<file path="config.mk">
export PLATFORM = ihp-sg13g2
export DESIGN_NAME = mm_stream_engine
export DESIGN_NICKNAME = d
export VERILOG_FILES = /design/src/rtl/mm_stream_engine.sv
export SDC_FILE = /design/constraint.sdc
export NUM_CORES = 2
export LEC_CHECK = 0
export BUFFER_PORTS_ARGS = -buffer_cell sg13g2_buf_2
export CORE_ASPECT_RATIO = 1.2
export CORE_MARGIN = 25
export CORE_UTILIZATION = 34
export CTS_CLUSTER_DIAMETER = 120
export CTS_CLUSTER_SIZE = 8
export DETAILED_ROUTE_END_ITERATION = 12
export GPL_ROUTABILITY_DRIVEN = 0
export REMOVE_ABC_BUFFERS = 1
export SYNTH_ARGS = -nofsm -noshare
export SYNTH_HDL_FRONTEND = slang
export SYNTH_SLANG_ARGS = --single-unit
</file>
<file path="constraint.sdc">
create_clock -name clk -period 10.4 [get_ports clk]
set_clock_uncertainty 0.1 [all_clocks]
set_input_delay 1.56 -clock clk [delete_from_list [all_inputs] [get_ports clk]]
set_output_delay 1.56 -clock clk [all_outputs]
set_load 0.02 [all_outputs]
</file>
<file path="src/rtl/mm_stream_engine.sv">
// Streaming matrix-matrix multiplier C = A x B with B held in a register bank.
// Define MM_SIGNED_EN to treat A/B elements as two's-complement.
module mm_stream_engine #(
    parameter int N          = 4,
    parameter int DW         = 8,
    parameter int BRAM_DEPTH = 32
) (
    input  logic                                      clk,
    input  logic                                      rst,
    input  logic                                      start,
    input  logic [$clog2(BRAM_DEPTH):0]               rows,
    output logic                                      busy,
    output logic                                      done,
    output logic                                      b_rd_en,
    output logic [$clog2(N)-1:0]                      b_rd_addr,
    input  logic [N*DW-1:0]                           b_rd_data,
    output logic                                      a_rd_en,
    output logic [$clog2(BRAM_DEPTH)-1:0]             a_rd_addr,
    input  logic [N*DW-1:0]                           a_rd_data,
    output logic                                      c_wr_en,
    output logic [$clog2(BRAM_DEPTH)-1:0]             c_wr_addr,
    output logic [N*(2*DW+$clog2(N))-1:0]             c_wr_data
);

    localparam int AW = $clog2(BRAM_DEPTH);
    localparam int NB = $clog2(N);
    localparam int PW = 2 * DW;
    localparam int RW = 2 * DW + NB;
    localparam int CW = (AW + 1 > NB) ? AW + 1 : NB;

    typedef enum logic [2:0] {
        S_IDLE,
        S_LOAD_B,
        S_RUN,
        S_DRAIN,
        S_DONE
    } state_t;

    function automatic logic [AW:0] clamp_rows(input logic [AW:0] x);
        return (x > (AW+1)'(BRAM_DEPTH)) ? (AW+1)'(BRAM_DEPTH) : x;
    endfunction

    function automatic logic [PW-1:0] mul_el(input logic [DW-1:0] a, input logic [DW-1:0] b);
`ifdef MM_SIGNED_EN
        logic signed [PW-1:0] sa;
        logic signed [PW-1:0] sb;
        logic signed [PW-1:0] p;
        sa = PW'($signed(a));
        sb = PW'($signed(b));
        p  = sa * sb;
        return p;
`else
        return PW'(a) * PW'(b);
`endif
    endfunction

    function automatic logic [RW-1:0] ext_el(input logic [PW-1:0] p);
`ifdef MM_SIGNED_EN
        return {{(RW-PW){p[PW-1]}}, p};
`else
        return {{(RW-PW){1'b0}}, p};
`endif
    endfunction

    state_t          r_state;
    state_t          w_state_nxt;
    logic [CW-1:0]   r_cnt;
    logic [CW-1:0]   w_cnt_nxt;
    logic [CW-1:0]   w_cnt_inc;
    logic [AW:0]     r_rows_q;
    logic [AW:0]     w_rows_nxt;
    logic [AW:0]     w_rows_clamped;
    logic            w_busy;
    logic            w_done;
    logic            w_b_rd_en;
    logic            w_a_rd_en;

    logic            r_bcap_vld;
    logic [NB-1:0]   r_bcap_addr;
    logic [N*DW-1:0] r_bbank [N];

    logic            r_vld_p0;
    logic [AW-1:0]   r_addr_p0;
    logic            r_vld_p1;
    logic [AW-1:0]   r_addr_p1;
    logic [PW-1:0]   r_prod_p1 [N][N];
    logic            r_vld_p2;
    logic [AW-1:0]   r_addr_p2;
    logic [RW-1:0]   r_sum_p2 [N];
    logic [RW-1:0]   w_sum [N];

    assign w_cnt_inc      = r_cnt + CW'(1);
    assign w_rows_clamped = clamp_rows(rows);

    always_ff @(posedge clk or posedge rst) begin
        if (rst) begin
            r_state  <= S_IDLE;
            r_cnt    <= '0;
            r_rows_q <= '0;
        end else begin
            r_state  <= w_state_nxt;
            r_cnt    <= w_cnt_nxt;
            r_rows_q <= w_rows_nxt;
        end
    end

    always_comb begin
        w_state_nxt = r_state;
        w_cnt_nxt   = r_cnt;
        w_rows_nxt  = r_rows_q;
        w_busy      = 1'b0;
        w_done      = 1'b0;
        w_b_rd_en   = 1'b0;
        w_a_rd_en   = 1'b0;
        case (r_state)
            S_IDLE: begin
                if (start) begin
                    w_rows_nxt  = w_rows_clamped;
                    w_cnt_nxt   = '0;
                    w_state_nxt = (w_rows_clamped == '0) ? S_DONE : S_LOAD_B;
                end
            end
            S_LOAD_B: begin
                w_busy    = 1'b1;
                w_b_rd_en = 1'b1;
                if (r_cnt == CW'(N - 1)) begin
                    w_cnt_nxt   = '0;
                    w_state_nxt = S_RUN;
                end else begin
                    w_cnt_nxt = w_cnt_inc;
                end
            end
            S_RUN: begin
                w_busy    = 1'b1;
                w_a_rd_en = 1'b1;
                if (w_cnt_inc == CW'(r_rows_q)) begin
                    w_cnt_nxt   = '0;
                    w_state_nxt = S_DRAIN;
                end else begin
                    w_cnt_nxt = w_cnt_inc;
                end
            end
            S_DRAIN: begin
                w_busy = 1'b1;
                // The final write is in flight once the first two stages are empty.
                if (!r_vld_p0 && !r_vld_p1) begin
                    w_state_nxt = S_DONE;
                end
            end
            S_DONE: begin
                w_done      = 1'b1;
                w_state_nxt = S_IDLE;
            end
            default: begin
                w_state_nxt = S_IDLE;
            end
        endcase
    end

    assign busy      = w_busy;
    assign done      = w_done;
    assign b_rd_en   = w_b_rd_en;
    assign a_rd_en   = w_a_rd_en;
    assign b_rd_addr = w_b_rd_en ? r_cnt[NB-1:0] : '0;
    assign a_rd_addr = w_a_rd_en ? r_cnt[AW-1:0] : '0;

    always_ff @(posedge clk or posedge rst) begin
        if (rst) begin
            r_bcap_vld  <= 1'b0;
            r_bcap_addr <= '0;
            for (int k = 0; k < N; k++) begin
                r_bbank[k] <= '0;
            end
        end else begin
            r_bcap_vld  <= w_b_rd_en;
            r_bcap_addr <= b_rd_addr;
            if (r_bcap_vld) begin
                r_bbank[r_bcap_addr] <= b_rd_data;
            end
        end
    end

    // Stage p0: A row arrives from memory; track its address and valid.
    always_ff @(posedge clk or posedge rst) begin
        if (rst) begin
            r_vld_p0  <= 1'b0;
            r_addr_p0 <= '0;
        end else begin
            r_vld_p0  <= w_a_rd_en;
            r_addr_p0 <= a_rd_addr;
        end
    end

    // Stage p1: all N*N lane products.
    always_ff @(posedge clk or posedge rst) begin
        if (rst) begin
            r_vld_p1  <= 1'b0;
            r_addr_p1 <= '0;
            for (int k = 0; k < N; k++) begin
                for (int j = 0; j < N; j++) begin
                    r_prod_p1[k][j] <= '0;
                end
            end
        end else begin
            r_vld_p1  <= r_vld_p0;
            r_addr_p1 <= r_addr_p0;
            for (int k = 0; k < N; k++) begin
                for (int j = 0; j < N; j++) begin
                    r_prod_p1[k][j] <= mul_el(a_rd_data[k*DW +: DW], r_bbank[k][j*DW +: DW]);
                end
            end
        end
    end

    always_comb begin
        for (int j = 0; j < N; j++) begin
            w_sum[j] = '0;
            for (int k = 0; k < N; k++) begin
                w_sum[j] = w_sum[j] + ext_el(r_prod_p1[k][j]);
            end
        end
    end

    // Stage p2: column sums, presented directly as the C write.
    always_ff @(posedge clk or posedge rst) begin
        if (rst) begin
            r_vld_p2  <= 1'b0;
            r_addr_p2 <= '0;
            for (int j = 0; j < N; j++) begin
                r_sum_p2[j] <= '0;
            end
        end else begin
            r_vld_p2  <= r_vld_p1;
            r_addr_p2 <= r_addr_p1;
            for (int j = 0; j < N; j++) begin
                r_sum_p2[j] <= w_sum[j];
            end
        end
    end

    assign c_wr_en   = r_vld_p2;
    assign c_wr_addr = r_addr_p2;

    always_comb begin
        c_wr_data = '0;
        for (int j = 0; j < N; j++) begin
            c_wr_data[j*RW +: RW] = r_sum_p2[j];
        end
    end

endmodule

</file>
==> out/results.ini <==
[die]
num_rows = 168
boundaryPins = 162
initial_core_util_pct = 34.2
dieArea_mm2 = 0.401
die_h_um = 688
tap-cell-count = 0
coreArea_mm2 = 0.337
die_x_um = 582

[finish]
fin_nets = 9359
layout.cells.non_filler = 9295
nFillCells = 22400
areaGrowthSynthToFinish_pct = -0.751
multi_input_area_mm2 = 0.0799
postLayoutCellArea_mm2 = 0.115
drive_above_1_share_pct = 2.97
register_area_mm2 = 0.0241

[yosys]
synthTopCellsByArea = dfrbpq_1 (21%), xnor2_1 (17%), nand2_1 (9.8%)
syn_avg_cell_area_um2 = 11.9
ys_types = 36
synth_top_cell_by_area = dfrbpq_1
yosysWarnings = 1
synth_ff_type = dfrbpq_1
synth_top_area_share_pct = 20.9
synth_commonest_cells = nand2_1 (1558), xnor2_1 (1381), buf_1 (923)
syn-instance-count = 9700
yosysSeqAreaShare_pct = 20.9
ys_seq_elements = 492
syn_area_mm2 = 0.115
synth.most_common_cell = nand2_1

[cts]
cts_resized = 0
cts_tree = built
clockBufferDepth = 3
clk-insertion-delay-late_ns = 0.36
path_clk_slew_ns = 0.03
clkSinkCount = 492
numCtsBuffers = 81
cts_setup_buffers = 0
h-tree-depth = 4
cts_hold_buf = 0
cts_root_buffer = buf_16

[global_routing]
first_global_vias = 56000
globalRoute.totalOverflow = 0
antenna_found_initial = 20
grt_max_degree = 17
grt_pass1_wl_mm = 408
grt_use_total_pct = 8.62

[timing]
hold_viol_final = 0
relSlewSlack_pct = 56.3
setup_tns_ns = 0
fin_crit_sh_pct = 51.9
tightest_slew_ns = 1.10
finalSetupViolations = 0
fmax_ghz = 0.185
fin_crit_ns = 5.40
drv_fanout = 1
rsz0062_at_grt = false
slew_violations = 0

[drt]
num_vias = 61700
drc_errors = 0
drtIter0Drc = 4903
ant_nets = 0
routed_wl_mm = 276
vias_per_cell = 6.64
drtPass1Iterations = 5
wire_per_inst_um = 29.7

[placed_design]
placed_area_mm2 = 0.111
post-dp-hpwl_mm = 230
dp.cells = 9203
io_buffers = 161

[worst_setup_path]
critPathLaunchType = input port
arrival_ns = 5.53
end_kind = flip-flop
critical_path_class = in -> reg
cp.required_ns = 10.53
crit_fanout = 8
crit_path_frequent_cell = o21ai_1
cp_cell_sequence = buf_2 -> buf_1 -> buf_1 -> inv_1 -> nor2_1 -> mux2_1 -> a22oi_1 -> o21ai_1 -> xnor2_1 -> xnor2_1 -> xnor2_1 -> nor2_1 -> o21ai_1 -> a21oi_1 -> o21ai_1 -> a221oi_1 -> nor4_1 -> or2_1 -> a21oi_1 -> o21ai_1 -> a21oi_1 -> xor2_1
critPathBufInv = 4
crit_path_top_delay_cell = nor4_1
crit_family = compound AO/OA/AOI/OAI gates
slowest_delay_ns = 0.49

[outcome]
violations = max-fanout violations
status = finished, violations left

[run]
cap_violations = 0

[min_path]
hp-class = reg -> reg

==> stage by stage <==
| stage | setup WS (ns) | utilization, % | hold slack [ns] |
|---|---|---|---|
| global placement | 4.77 | 32.8 | 0.0845 |
| CTS | 5.16 | 34.0 | 0.0907 |
| finish | 5.00 | 34.0 | 0.0905 |
| detailed placement | 4.68 | 32.8 | 0.0842 |
| global route | 4.82 | 34.0 | 0.0941 |
| floorplan | 0.268 | - | 0.0836 |
==> worst paths after layout <==
path                                from              to  slack (ns)  cells past startpoint
max reg2reg                r_prod_p1[81]   c_wr_data[51]        6.12                     20
min in group asynchronous            rst  r_prod_p1[247]        1.47                      2
max in group asynchronous            rst  r_prod_p1[169]        6.50                     11
min reg2reg                 r_addr_p1[4]    c_wr_addr[4]        0.09                      0
max                         a_rd_data[0]  r_prod_p1[206]        5.00                     22
min                         r_addr_p1[4]    c_wr_addr[4]        0.09                      0
==> kinds of logic (layout without fill, tap and decap cells) <==
group                     Yosys count  count (layout)  synth area share [%]
and+or+nand+nor                  3816            3816                  27.1
AOI/OAI and AO/OA                1985            1985                  17.1
xor gates and xnor gates         1802            1802                  22.7
buffers and inverters            1454            1045                  9.91
DFF                               492             492                  20.9
muxes                             151             151                  2.37
other                               0               4                     0
==> area by class of cell <==
cell class,instances,share of cell area [%]
multi-input combinational,7754,69.7
timing repair buffer,683,4.58
clock buffer,85,3.31
clock inverter,3,0.0174
inverter,274,1.30
antenna,4,0.0190
sequential,492,21.0
==> routing by layer <==
| metal | global-route usage, % | up-vias | wire length (um) |
|---|---|---|---|
| Metal1 | - | 30700 | - |
| Metal2 | 22.2 | 28100 | 142000 |
| Metal3 | 12.0 | 2854 | 107000 |
| Metal4 | 1.30 | 45 | 27000 |
| Metal5 | 0.0244 | - | 467 |
==> sequential cells by signal (all words and copies together) (netlist names) <==
signal / cells
c_wr_addr: 5
c_wr_data: 72
c_wr_en: 1
r_addr_p0: 5
r_addr_p1: 5
r_bbank: 128
r_bcap_addr: 2
r_bcap_vld: 1
r_cnt: 6
r_prod_p1: 256
r_rows_q: 6
r_state: 3
r_vld_p0: 1
r_vld_p1: 1
==> worst reg2reg max path, delay by kind of cell, from the launching register on <==
kind | cells | stage delay (ns)
xor+xnor | 4 | 0.66
compound gates | 8 | 1.70
simple gates | 7 | 1.30
flops | 1 | 0.20
mux | 1 | 0.21
==> layout by cell type (no fill, tap or decap), drive strengths merged, types with 9 or more instances in the layout <==
cell type  count
or3           23
nor2b        163
and4          14
xnor2       1381
mux2         151
nor3          98
or4            9
nand4         91
a22oi        185
nand2       1560
dfrbpq       492
nand3b        39
a21o         210
nand3        195
o21ai        901
nand2b       240
and3          34
inv          277
and2         354
or2          255
nor4          27
nor2         714
xor2         421
a21oi        577
buf          768
a221oi       112
Power is not shown: default switching activity piles up to over one toggle a cycle in this logic, so the estimate is an artifact.
